**src/rtl/seq_detector.sv**
```systemverilog
// Serial pattern detector: programmable pattern/length with overlapping or non-overlapping matching.
// Build option: define SEQ_DET_COUNT_EN to include the saturating match counter and its clr input.
module seq_detector #(
    parameter int unsigned PAT_W = 8,
    parameter int unsigned CNT_W = 8,
    parameter int unsigned LEN_W = 6
) (
    input  logic             clk,
    input  logic             rst_n,
    input  logic             din,
    input  logic             din_valid,
    input  logic             cfg_load,
    input  logic [PAT_W-1:0] pat,
    input  logic [LEN_W-1:0] pat_len,
    input  logic             overlap_en,
    input  logic             clr,
    output logic             detect,
    output logic             armed,
    output logic [CNT_W-1:0] match_count
);

    localparam int unsigned FILL_W = $clog2(PAT_W + 1);

    typedef enum logic [1:0] {
        IDLE  = 2'd0,
        FILL  = 2'd1,
        ARMED = 2'd2
    } state_e;

    state_e             state_q, state_d;
    logic [PAT_W-1:0]   hist_q, hist_d;
    logic [FILL_W-1:0]  fill_q, fill_d;
    logic [PAT_W-1:0]   pat_q, pat_d;
    logic [LEN_W-1:0]   len_q, len_d;
    logic               detect_q, detect_d;
    logic               armed_q, armed_d;

    logic [PAT_W-1:0]   len_mask;
    logic [PAT_W-1:0]   hist_shift;
    logic [FILL_W-1:0]  fill_inc;
    logic               accept;
    logic               len_ok;
    logic               fill_enough;
    logic               match;

    // Bit i is compared only when it lies inside the active pattern length.
    always_comb begin
        len_mask = '0;
        for (int unsigned i = 0; i < PAT_W; i++) begin
            len_mask[i] = (i < 32'(len_q));
        end
    end

    assign accept      = din_valid && !cfg_load && (state_q != IDLE);
    assign len_ok      = (pat_len != '0) && (32'(pat_len) <= PAT_W);
    assign hist_shift  = {hist_q[PAT_W-2:0], din};
    assign fill_inc    = (32'(fill_q) >= PAT_W) ? fill_q : fill_q + FILL_W'(1);
    assign fill_enough = (32'(fill_q) + 32'd1) >= 32'(len_q);
    assign match       = accept && fill_enough &&
                         ((hist_shift & len_mask) == (pat_q & len_mask));

    always_comb begin
        state_d  = state_q;
        hist_d   = hist_q;
        fill_d   = fill_q;
        pat_d    = pat_q;
        len_d    = len_q;
        detect_d = 1'b0;

        if (cfg_load) begin
            pat_d   = pat;
            len_d   = pat_len;
            hist_d  = '0;
            fill_d  = '0;
            state_d = len_ok ? FILL : IDLE;
        end else if (accept) begin
            hist_d   = hist_shift;
            detect_d = match;
            if (match && !overlap_en) begin
                // Non-overlapping: the next match must be built from fresh bits.
                fill_d  = '0;
                state_d = FILL;
            end else begin
                fill_d  = fill_inc;
                state_d = ((32'(fill_inc) + 32'd1) >= 32'(len_q)) ? ARMED : FILL;
            end
        end

        armed_d = (state_d == ARMED);
    end

    always_ff @(posedge clk or negedge rst_n) begin
        if (!rst_n) begin
            state_q  <= IDLE;
            hist_q   <= '0;
            fill_q   <= '0;
            pat_q    <= '0;
            len_q    <= '0;
            detect_q <= 1'b0;
            armed_q  <= 1'b0;
        end else begin
            state_q  <= state_d;
            hist_q   <= hist_d;
            fill_q   <= fill_d;
            pat_q    <= pat_d;
            len_q    <= len_d;
            detect_q <= detect_d;
            armed_q  <= armed_d;
        end
    end

    assign detect = detect_q;
    assign armed  = armed_q;

`ifdef SEQ_DET_COUNT_EN
    logic [CNT_W-1:0] cnt_q, cnt_d;

    // clr wins over a coincident match; the count sticks at all-ones.
    always_comb begin
        cnt_d = cnt_q;
        if (clr) begin
            cnt_d = '0;
        end else if (match && (cnt_q != {CNT_W{1'b1}})) begin
            cnt_d = cnt_q + CNT_W'(1);
        end
    end

    always_ff @(posedge clk or negedge rst_n) begin
        if (!rst_n) begin
            cnt_q <= '0;
        end else begin
            cnt_q <= cnt_d;
        end
    end

    assign match_count = cnt_q;
`else
    logic unused_clr;
    assign unused_clr  = clr;
    assign match_count = '0;
`endif

endmodule

```
**config.mk**
```make
export PLATFORM = asap7
export DESIGN_NAME = seq_detector
export DESIGN_NICKNAME = d
export VERILOG_FILES = /design/src/rtl/seq_detector.sv
export SDC_FILE = /design/constraint.sdc
export NUM_CORES = 1
export LEC_CHECK = 0
export BUFFER_PORTS_ARGS = -buffer_cell BUFx2_ASAP7_75t_R
export CORE_UTILIZATION = 45
export CORNER = TC
export CTS_CLUSTER_DIAMETER = 10
export CTS_CLUSTER_SIZE = 14
export DETAILED_ROUTE_END_ITERATION = 7
export HOLD_SLACK_MARGIN = 15.0
export PLACE_DENSITY = 0.67
export SETUP_SLACK_MARGIN = 10.0
export SLEW_MARGIN = 15
export SYNTH_ARGS = -nofsm -noshare
export SYNTH_HDL_FRONTEND = slang
export SYNTH_SLANG_ARGS = --single-unit
```
**constraint.sdc**
```tcl
# times in ps, capacitances in fF
create_clock -name clk -period 390 [get_ports clk]
set_input_delay 78 -clock clk [delete_from_list [all_inputs] [get_ports clk]]
set_output_delay 78 -clock clk [all_outputs]
set_load 2 [all_outputs]
```
## After elaboration in Yosys (flattened, before gate mapping)

Index checks and enable logic that the tools add are counted.

| storage, ports and cells | value |
|---|---|
| register bits after elaboration | 29 |
| bits of input ports | 21 |
| output and inout bits | 10 |
| logic and storage cells | 50 |

| operators by class | value |
|---|---|
| $add $sub $neg | 3 |
| $lt $le $gt $ge | 12 |
| eq/ne operators | 2 |
| multiplexer cells | 13 |
| bitwise gates (word level) | 2 |
| reduce and logical (&&, ||, !) cells | 11 |

Operators with widths:

| operator | number |
|---|---|
| 3-bit by 6-bit less-than comparator with 1-bit output (first input constant) | 4 |
| 8-bit AND | 2 |
| 4-bit 2-to-1 mux | 4 |
| 7-bit 2-to-1 mux | 2 |
| 5-bit by 6-bit >= comparator with 1-bit output | 2 |
| 1-bit by 6-bit less-than comparator with 1-bit output (first input constant) | 2 |
| 2-bit by 6-bit less-than comparator with 1-bit output (first input constant) | 2 |
| 4-bit by 1-bit adder with 5-bit output (second input constant) | 2 |
| 8-bit equality test | 1 |
| 2-bit 2-to-1 mux | 4 |
| 6-bit by 4-bit less-or-equal comparator with 1-bit output (second input constant) | 1 |
| 1-bit logical AND | 6 |
| 6-bit nonzero test | 1 |
| 4-bit by 1-bit adder with 4-bit output (second input constant) | 1 |
| 4-bit >= comparator (second input constant) | 1 |
| 2-bit nonzero test | 2 |
| 1-bit 2-to-1 mux | 3 |
| 2-bit equality test (second input constant) | 1 |
| 1-bit zero test | 2 |

## Logic depth before layout (Yosys ltp)

Gate-level depths: netlist of the first run.

| depth | value |
|---|---|
| depth after elaboration | 10 |
| mapped depth | 9 |
| mapped depth without buffers | 7 |

## Least setup slack after synthesis of the first run

No wires, ideal clock.

| path | value |
|---|---|
| kind | reg2reg |
| start point | reg hist_q[4] |
| end point | reg armed_q (netlist: armed) |
| library setup time | 20.8 ps |
| data arrival time | 297.4 ps |
| data required time | 369.2 ps |
| setup slack | 71.8 ps |
| stages on the path, launching flop included | 8 |
| cell sequence | DFFASRHQNx1 XNOR2x2 AO32x1 OA221x2 OA211x2 OAI21x1 AND5x2 AO32x2 |

| on the way | value |
|---|---|
| longest elaborated chain between the ends | 8 |

Ends and longest elaborated chain:

| element | line | text |
|---|---|---|
| start, declared | 31 | `logic [PAT_W-1:0] hist_q, hist_d;` |
| start signal, assigned | 103 | `hist_q <= hist_d;` |
| 8-bit AND | 60 | `((hist_shift & len_mask) == (pat_q & len_mask));` |
| 8-bit equality test | 60 |  |
| 1-bit logical AND | 59 | `assign match = accept && fill_enough &&` |
| 1-bit logical AND | 79 | `if (match && !overlap_en) begin` |
| 2-bit 2-to-1 mux | 79 |  |
| 2-bit 2-to-1 mux | 76 | `end else if (accept) begin` |
| 2-bit 2-to-1 mux | 70 | `if (cfg_load) begin` |
| 2-bit equality test | 89 | `armed_d = (state_d == ARMED);` |
| via armed_d | 36 | `logic armed_q, armed_d;` |
| end signal, assigned | 108 | `armed_q <= armed_d;` |
| end, declared | 36 |  |

The timed path passes the listed nets, and every way through them passes these cells.
A chain may end at the register's enable or synchronous reset.

## Worst setup path after layout of the first run

| path | value |
|---|---|
| start point | reg len_q[3] |
| end point | reg armed_q (netlist: armed) |

| on the way | value |
|---|---|
| longest elaborated chain between the ends | 9 |

Ends and longest elaborated chain:

| element | line | text |
|---|---|---|
| start, declared | 34 | `logic [LEN_W-1:0] len_q, len_d;` |
| start signal, assigned | 106 | `len_q <= len_d;` |
| 1-bit by 6-bit less-than comparator with 1-bit output, or another cell as far along | 50 | `len_mask[i] = (i < 32'(len_q));` |
| 8-bit AND | 60 |  |
| 8-bit equality test | 60 |  |
| 1-bit logical AND | 59 |  |
| 1-bit logical AND | 79 |  |
| 2-bit 2-to-1 mux (*) | 79 |  |
| 2-bit 2-to-1 mux (*) | 76 |  |
| 2-bit 2-to-1 mux (*) | 70 |  |
| 2-bit equality test (*) | 89 |  |
| via armed_d | 36 |  |

Mark *: on every way through the listed nets, which the timed path passes. The rest lies on a longest branch.

==> results of run 1 <==
area by class of cell:
class                      count  area share
inverter                      15      0.0230
clock buffer                   6      0.0170
timing repair buffer          26      0.0621
tap                           56      0.0515
clock inverter                 2     0.00506
multi-input combinational    122       0.443
sequential                    29       0.347
tie                           37      0.0511
registers in the layout, indices dropped and copies added (netlist names):
| register | cells |
|---|---|
| state_q | 2 |
| detect | 1 |
| pat_q | 8 |
| len_q | 6 |
| armed | 1 |
| fill_q | 4 |
| hist_q | 7 |
logic make-up (layout without fill, tap and decap cells):
logic type      count (synthesis)  count (layout)  share of synthesized area
compound gates                 60              60                      0.250
flops                          29              29                      0.396
other cells                     2              37                    0.00315
buf+inv                        35              49                     0.0951
simple gates                   50              50                      0.186
xor+xnor                       12              12                     0.0693
cells in the final DEF, fill, tap and decap left out, drive strengths merged, types with 2 or more instances in the layout:
master / count
BUF: 32
DFFASRHQN: 29
TIEHI: 29
AO21: 22
INV: 17
NOR2: 12
XNOR2: 11
AND2: 9
OA21: 8
TIELO: 8
NAND2: 7
OAI22: 7
AO32: 7
OA211: 5
OR3: 5
AND4: 4
AND3: 4
OR2: 3
AO221: 3
AND5: 3
OA221: 2
OA22: 2
NOR3: 2
how the worst max path moves through the flow:
stage	end	slack (ps)	cells after the start
floorplan	armed	72	7
finish	armed	43	7
CTS	armed	45	7
global placement	armed	50	7
global route	armed	35	7
detailed placement	armed	49	7
worst register-to-register path, stage delays in order (launching register included):
cell,delay (ps)
DFFASRHQNx1_ASAP7_75t_R,91
AND3x2_ASAP7_75t_R,35
AO32x1_ASAP7_75t_R,34
OA221x2_ASAP7_75t_R,39
OA211x2_ASAP7_75t_R,34
OAI21x1_ASAP7_75t_R,17
AND5x2_ASAP7_75t_R,48
AO32x2_ASAP7_75t_R,33
metrics by stage:
| step | hold WS, ps | std cells | cell area, sq um | total power [mW] |
|---|---|---|---|---|
| 2_1_floorplan | 56.8 | 223 | 29.3 | 0.112 |
| 3_3_place_gp | 59.7 | 285 | 31.0 | 0.117 |
| 3_5_place_dp | 60.0 | 285 | 31.0 | 0.117 |
| 4_1_cts | 37.9 | 293 | 31.7 | 0.174 |
| 5_1_grt | 35.6 | 293 | 31.7 | 0.179 |
| 6_report | 39.1 | 293 | 31.7 | 0.173 |
per-layer routing:
metal / GRT usage / vias to the layer above / part of all wire
M1: - / 714 / -
M4: 0.0216 / 21 / 0.090
M2: 0.148 / 1026 / 0.40
M5: 0.0269 / 0 / 0.035
M6: 0 / 0 / 0
M3: 0.117 / 93 / 0.47
M7: 0 / - / 0
where the power goes:
| part | total (mW) | internal [mW] | switching, mW | leakage [nW] |
|---|---|---|---|---|
| sequential | 0.0713 | 0.0644 | 0.00680 | 4.58 |
| clock | 0.0575 | 0.0238 | 0.0337 | 0.759 |
| combinational | 0.0440 | 0.0216 | 0.0223 | 15.1 |
synthesized netlist by cell type (2+ instances only):
library cell / count
AND2x2_ASAP7_75t_R: 9
AND3x1_ASAP7_75t_R: 2
AND4x2_ASAP7_75t_R: 4
AND5x1_ASAP7_75t_R: 2
AO21x1_ASAP7_75t_R: 21
AO221x1_ASAP7_75t_R: 3
AO32x1_ASAP7_75t_R: 5
AO32x2_ASAP7_75t_R: 2
BUFx2_ASAP7_75t_R: 13
BUFx6f_ASAP7_75t_R: 6
DFFASRHQNx1_ASAP7_75t_R: 29
INVx1_ASAP7_75t_R: 13
NAND2x1_ASAP7_75t_R: 7
NOR2x1_ASAP7_75t_R: 12
OA211x2_ASAP7_75t_R: 5
OA21x2_ASAP7_75t_R: 8
OA221x2_ASAP7_75t_R: 2
OA22x2_ASAP7_75t_R: 2
OAI22x1_ASAP7_75t_R: 7
OR2x2_ASAP7_75t_R: 3
OR3x1_ASAP7_75t_R: 5
XNOR2x2_ASAP7_75t_R: 11
==> impl_metrics.xml, run 1 <==
<?xml version="1.0" encoding="UTF-8"?>
<metrics>
  <group name="run_status">
    <metric name="status" unit="">finished clean</metric>
  </group>
  <group name="placement">
    <metric name="post-place-ws" unit="ps">49.0</metric>
    <metric name="dpl_hpwl" unit="um">364</metric>
    <metric name="io_buffer_count" unit="">21</metric>
    <metric name="routabilityCongestion" unit="">0.523</metric>
  </group>
  <group name="global_routing">
    <metric name="grt_first_pass_wirelength" unit="um">795</metric>
    <metric name="grt_remaining_overflow" unit="">0</metric>
    <metric name="number_of_global_route_vias_before_repair" unit="">1735</metric>
    <metric name="pin_count_of_the_biggest_net_entering_global_routing" unit="">30</metric>
    <metric name="grtUsageTotal" unit="">0.0638</metric>
  </group>
  <group name="clocking">
    <metric name="clkSlewWorstSetupHoldPaths" unit="ps">32</metric>
    <metric name="count_of_hold_fix_buffers_inserted_at_cts" unit="">0</metric>
    <metric name="clkLatencyLatePin" unit="ps">52</metric>
    <metric name="cts_sinks" unit="">29</metric>
    <metric name="max-clock-path-buffers" unit="">2</metric>
    <metric name="cts_inserted_buffers" unit="">5</metric>
    <metric name="cts_max_level" unit="">2</metric>
    <metric name="cts_resized" unit="">0</metric>
    <metric name="cts.repair_timing.setup_buffer_count" unit="">0</metric>
    <metric name="tritoncts" unit="">built</metric>
    <metric name="clk_root_buffer_cell" unit="">BUFx2_ASAP7_75t_R</metric>
  </group>
  <group name="synthesis">
    <metric name="synth_largest_type_area_fraction" unit="">0.396</metric>
    <metric name="synthesis.area_per_instance" unit="sq um">0.148</metric>
    <metric name="postSynthCellCount" unit="">188</metric>
    <metric name="post_synth_num_cell_types" unit="">39</metric>
    <metric name="post_synth_main_area_contributors" unit="">DFFASRHQNx1_ASAP7_75t_R (40%), AO21x1_ASAP7_75t_R (6.6%), XNOR2x2_ASAP7_75t_R (6.4%)</metric>
    <metric name="syn-cell-area" unit="sq um">27.8</metric>
    <metric name="synth_ff_type" unit="">DFFASRHQNx1_ASAP7_75t_R</metric>
    <metric name="synth_area_leader_cell" unit="">DFFASRHQNx1_ASAP7_75t_R</metric>
    <metric name="synth_sequential_area_ratio" unit="">0.396</metric>
    <metric name="postSynth.asyncResetShare" unit="">1.00</metric>
    <metric name="ys_warn_count" unit="">1</metric>
    <metric name="yosys_register_bits" unit="">29</metric>
  </group>
  <group name="final_layout">
    <metric name="ff_latch_area" unit="sq um">11.0</metric>
    <metric name="area_growth" unit="%">14.1</metric>
    <metric name="multi_input_comb_area" unit="sq um">14.0</metric>
    <metric name="net_total_in_the_final_layout" unit="">257</metric>
    <metric name="final_util" unit="">0.539</metric>
    <metric name="num-fill-cells" unit="">339</metric>
    <metric name="num_antenna_cells" unit="">0</metric>
    <metric name="drive_gt1_frac" unit="">0.371</metric>
  </group>
  <group name="die">
    <metric name="io_pins" unit="">31</metric>
    <metric name="initial_utilization" unit="">0.472</metric>
    <metric name="dieHeight" unit="um">9.85</metric>
    <metric name="total_die_area" unit="sq um">97.1</metric>
    <metric name="dieWidth" unit="um">9.85</metric>
    <metric name="core_region_area" unit="sq um">58.8</metric>
    <metric name="std_cell_rows" unit="">28</metric>
  </group>
  <group name="sta">
    <metric name="finalClockSkew" unit="ps">4.97</metric>
    <metric name="final.setup.tns" unit="ps">0</metric>
    <metric name="final_hold_viol_count" unit="">0</metric>
    <metric name="finalCriticalPeriod" unit="ps">347</metric>
    <metric name="layout_worst_path_cycle_share" unit="">0.889</metric>
    <metric name="finalWorstSetupSlack" unit="ps">43.4</metric>
    <metric name="max_freq" unit="MHz">2880</metric>
    <metric name="slew-limit-headroom" unit="">0.596</metric>
    <metric name="final-setup-viol-count" unit="">0</metric>
    <metric name="report.final.slew_viol_count" unit="">0</metric>
    <metric name="rsz0062_at_grt" unit="">false</metric>
    <metric name="tightestPinTransition" unit="ps">129</metric>
  </group>
  <group name="drt">
    <metric name="ant_nets" unit="">0</metric>
    <metric name="wl_m2" unit="um">197</metric>
    <metric name="drt_drc_violations_left" unit="">0</metric>
    <metric name="m4_length" unit="um">44</metric>
    <metric name="vias_per_cell" unit="">6.33</metric>
    <metric name="drt_pass1_iterations" unit="">4</metric>
    <metric name="vias" unit="">1854</metric>
    <metric name="postRouteWirelength" unit="um">490</metric>
    <metric name="wl_m3" unit="um">230</metric>
    <metric name="detail_route.wl_per_cell" unit="um">1.67</metric>
    <metric name="drt_iter0_drcs" unit="">31</metric>
  </group>
  <group name="critical_path">
    <metric name="critical_path.reg2reg.startpoint" unit="">len_q[3]</metric>
    <metric name="critPathLaunch" unit="">len_q[3]</metric>
    <metric name="worst_path_max_delay_cell" unit="">DFFASRHQNx1_ASAP7_75t_R</metric>
    <metric name="crit_required" unit="ps">425</metric>
    <metric name="critical_path_buf_inv_count" unit="">0</metric>
    <metric name="r2r_cells" unit="">7</metric>
    <metric name="start_kind" unit="">register</metric>
    <metric name="crit_path_class" unit="">reg2reg</metric>
    <metric name="worst_path_dominant_cell_family" unit="">compound AO/OA/AOI/OAI gates</metric>
    <metric name="timing.critical_path.slowest_cell_delay" unit="ps">91</metric>
    <metric name="critical_path_arrival" unit="ps">382</metric>
    <metric name="path_cells" unit="">AND3x2 -&gt; AO32x1 -&gt; OA221x2 -&gt; OA211x2 -&gt; OAI21x1 -&gt; AND5x2 -&gt; AO32x2</metric>
    <metric name="crit_fanout" unit="">9</metric>
    <metric name="r2r-end" unit="">armed</metric>
    <metric name="end_kind" unit="">register</metric>
    <metric name="rrSetupSlack" unit="ps">43</metric>
  </group>
  <group name="power">
    <metric name="power_per_cell_area" unit="nW/um^2">5450</metric>
    <metric name="power.ir.vdd_worst" unit="uV">1190</metric>
    <metric name="leakage_power" unit="nW">20.5</metric>
  </group>
  <group name="hold_path">
    <metric name="worst_hold_startpoint" unit="">pat[5]</metric>
    <metric name="min_delay_path_depth" unit="">2</metric>
    <metric name="hold_end" unit="">pat_q[5]</metric>
    <metric name="worstHoldPathType" unit="">in2reg</metric>
  </group>
  <group name="run">
    <metric name="max_cap_viol_count" unit="">0</metric>
  </group>
</metrics>
No activity file was read; power rests on OpenSTA's default activity.
==> run 2: changes to the inputs <==
- clock period: 390 -> 330 ps (I/O delays scaled with it)
==> run 2 against run 1 <==
Critical path depth did not move. Via count rose by 3.5%. Sequential power rose by 15%. First-iteration DRC count rose by 87%. Global-route usage rose by 0.14 points. Register-to-register slack got worse by 35 ps. Design area rose by 5.8%. Critical path type unchanged.
==> impl_metrics.xml, run 2 (synthesis gave the netlist of run 1 again) <==
<?xml version="1.0" encoding="UTF-8"?>
<metrics>
  <group name="final_layout">
    <metric name="area_growth" unit="%">20.7</metric>
    <metric name="multi_input_comb_area" unit="sq um">14.0</metric>
    <metric name="num-fill-cells" unit="">319</metric>
    <metric name="num_antenna_cells" unit="">0</metric>
    <metric name="regMostFlops" unit="">pat_q</metric>
    <metric name="ff_latch_area" unit="sq um">11.0</metric>
    <metric name="largest_registers_in_the_final_layout" unit="">pat_q (8), hist_q (7), len_q (6)</metric>
    <metric name="stdcell_area" unit="sq um">33.5</metric>
    <metric name="final-instance-count-excl-fill" unit="">308</metric>
    <metric name="drive_gt1_frac" unit="">0.409</metric>
    <metric name="net_total_in_the_final_layout" unit="">272</metric>
    <metric name="commonest_cells_after_routing_fill_and_taps_aside" unit="">DFFASRHQNx1_ASAP7_75t_R (29), TIEHIx1_ASAP7_75t_R (29), BUFx2_ASAP7_75t_R (26)</metric>
    <metric name="largest_register_ffs" unit="">8</metric>
    <metric name="final_util" unit="">0.570</metric>
  </group>
  <group name="critical_path">
    <metric name="r2r-end" unit="">armed</metric>
    <metric name="worst_path_max_delay_cell" unit="">DFFASRHQNx1_ASAP7_75t_R</metric>
    <metric name="critical_path.reg2reg.startpoint" unit="">len_q[1]</metric>
    <metric name="r2r_cells" unit="">7</metric>
    <metric name="crit_fanout" unit="">7</metric>
    <metric name="start_kind" unit="">register</metric>
    <metric name="critical_path_arrival" unit="ps">357</metric>
    <metric name="crit_path_class" unit="">reg2reg</metric>
    <metric name="timing.critical_path.slowest_cell_delay" unit="ps">84</metric>
    <metric name="rrSetupSlack" unit="ps">8</metric>
    <metric name="path_cells" unit="">BUFx3 -&gt; AO32x1 -&gt; OA221x2 -&gt; OA211x2 -&gt; OAI21x1 -&gt; AND5x2 -&gt; AO32x2</metric>
    <metric name="critPathLaunch" unit="">len_q[1]</metric>
    <metric name="crit_required" unit="ps">365</metric>
    <metric name="end_kind" unit="">register</metric>
  </group>
  <group name="global_routing">
    <metric name="grt_remaining_overflow" unit="">0</metric>
    <metric name="grt_first_pass_wirelength" unit="um">828</metric>
    <metric name="number_of_global_route_vias_before_repair" unit="">1858</metric>
    <metric name="grtUsageTotal" unit="">0.0652</metric>
    <metric name="pin_count_of_the_biggest_net_entering_global_routing" unit="">30</metric>
  </group>
  <group name="sta">
    <metric name="final.setup.tns" unit="ps">0</metric>
    <metric name="tightestPinTransition" unit="ps">132</metric>
    <metric name="final-setup-viol-count" unit="">0</metric>
    <metric name="layout_worst_path_cycle_share" unit="">0.976</metric>
    <metric name="finalCriticalPeriod" unit="ps">322</metric>
    <metric name="slew-limit-headroom" unit="">0.588</metric>
    <metric name="report.final.slew_viol_count" unit="">0</metric>
    <metric name="rsz0062_at_grt" unit="">true</metric>
    <metric name="finalWorstSetupSlack" unit="ps">8.06</metric>
    <metric name="finalClockSkew" unit="ps">4.13</metric>
    <metric name="final_hold_viol_count" unit="">0</metric>
    <metric name="timing.hold.ws" unit="ps">30.6</metric>
    <metric name="max_freq" unit="MHz">3110</metric>
  </group>
  <group name="clocking">
    <metric name="cts_inserted_buffers" unit="">5</metric>
    <metric name="clk_root_buffer_cell" unit="">BUFx2_ASAP7_75t_R</metric>
    <metric name="max-clock-path-buffers" unit="">2</metric>
    <metric name="cts_resized" unit="">0</metric>
    <metric name="clkSlewWorstSetupHoldPaths" unit="ps">29</metric>
    <metric name="clkLatencyLatePin" unit="ps">50</metric>
    <metric name="tritoncts" unit="">built</metric>
    <metric name="cts_sinks" unit="">29</metric>
    <metric name="count_of_hold_fix_buffers_inserted_at_cts" unit="">0</metric>
    <metric name="cts_max_level" unit="">2</metric>
  </group>
  <group name="placement">
    <metric name="place.detailed.instances" unit="">297</metric>
    <metric name="io_buffer_count" unit="">21</metric>
    <metric name="dpl_hpwl" unit="um">366</metric>
    <metric name="post-place-ws" unit="ps">-1.07</metric>
    <metric name="routabilityCongestion" unit="">0.536</metric>
    <metric name="placed_area" unit="sq um">32.3</metric>
  </group>
  <group name="drt">
    <metric name="ant_nets" unit="">0</metric>
    <metric name="detail_route.wl_per_cell" unit="um">1.55</metric>
    <metric name="drt_drc_violations_left" unit="">0</metric>
    <metric name="drt_pass1_iterations" unit="">3</metric>
    <metric name="vias_per_cell" unit="">6.23</metric>
    <metric name="postRouteWirelength" unit="um">478</metric>
    <metric name="drt_iter0_drcs" unit="">58</metric>
    <metric name="vias" unit="">1919</metric>
  </group>
  <group name="power">
    <metric name="power_frac_clock" unit="">0.371</metric>
    <metric name="power.share.switching" unit="">0.315</metric>
    <metric name="share_comb_of_total_power" unit="">0.266</metric>
    <metric name="power_per_cell_area" unit="nW/um^2">6760</metric>
    <metric name="leakage_power" unit="nW">23.7</metric>
    <metric name="power.ir.vdd_worst" unit="uV">1880</metric>
    <metric name="power.total" unit="mW">0.227</metric>
    <metric name="power.internal" unit="mW">0.155</metric>
    <metric name="sequentialPowerShare" unit="">0.363</metric>
    <metric name="total_switching_power" unit="mW">0.0713</metric>
  </group>
  <group name="die">
    <metric name="io_pins" unit="">31</metric>
    <metric name="dieHeight" unit="um">9.85</metric>
    <metric name="std_cell_rows" unit="">28</metric>
    <metric name="total_die_area" unit="sq um">97.1</metric>
    <metric name="initial_utilization" unit="">0.472</metric>
    <metric name="core_region_area" unit="sq um">58.8</metric>
    <metric name="dieWidth" unit="um">9.85</metric>
  </group>
  <group name="hold_path">
    <metric name="worst_hold_startpoint" unit="">pat[3]</metric>
    <metric name="hold_end" unit="">pat_q[3]</metric>
    <metric name="min_delay_path_depth" unit="">2</metric>
    <metric name="worstHoldPathType" unit="">in2reg</metric>
  </group>
  <group name="run">
    <metric name="max_cap_viol_count" unit="">0</metric>
  </group>
  <group name="run_status">
    <metric name="status" unit="">finished clean</metric>
  </group>
</metrics>
## run 2: changes by cell type in the layout (fill, tap and decap cells not counted)
| cell | delta |
|---|---|
| BUFx10_ASAP7_75t_R | +1 |
| BUFx8_ASAP7_75t_R | +1 |
| INVx4_ASAP7_75t_R | -1 |
| BUFx3_ASAP7_75t_R | +10 |
| INVx3_ASAP7_75t_R | -1 |
| BUFx6f_ASAP7_75t_R | +5 |
## run 2: power groups by stage
| stage | sequential [mW] | clock [mW] | combinational, mW |
|---|---|---|---|
| 4_1_cts | 0.0824 | 0.0849 | 0.0596 |
| 3_5_place_dp | 0.0848 | 0 | 0.0583 |
| 6_report | 0.0823 | 0.0840 | 0.0602 |
| 5_1_grt | 0.0828 | 0.0876 | 0.0633 |
| 2_1_floorplan | 0.0844 | 0 | 0.0475 |
| 3_3_place_gp | 0.0847 | 0 | 0.0581 |
## run 2: how the worst max path moves through the flow
stage	to	slack (ps)	cells after the start
finish	armed	8	7
CTS	armed	8	7
global route	armed	1	7
detailed placement	armed	-1	7
global placement	armed	1	7
floorplan	armed	12	7
## run 2: what timing repair did
item                                    4_1_cts  5_1_grt
endpoints found under the setup margin        3        4
setup buffers                                 2        1
pin swaps                                     4        1
## run 2: worst max-delay path: cells and delay by family, from the launching register on
family | cells | cell delay, ps
simple gates | 1 | 44
flops | 1 | 84
compound gates | 5 | 147
buf+inv | 1 | 31
## run 2: layout make-up
| type | count | area share |
|---|---|---|
| Multi-Input combinational cell | 122 | 0.419 |
| Sequential cell | 29 | 0.328 |
| Timing Repair Buffer | 41 | 0.107 |
| Tap cell | 56 | 0.0487 |
| Tie cell | 37 | 0.0483 |
| Clock buffer | 8 | 0.0274 |
| Inverter | 15 | 0.0218 |
## run 2: per-layer routing
layer	wire length [um]	vias up	global-route usage
M7	0	-	0
M6	0	0	0
M5	16	0	0.0230
M4	48	19	0.0250
M3	224	92	0.122
M2	188	1064	0.150
M1	-	744	-
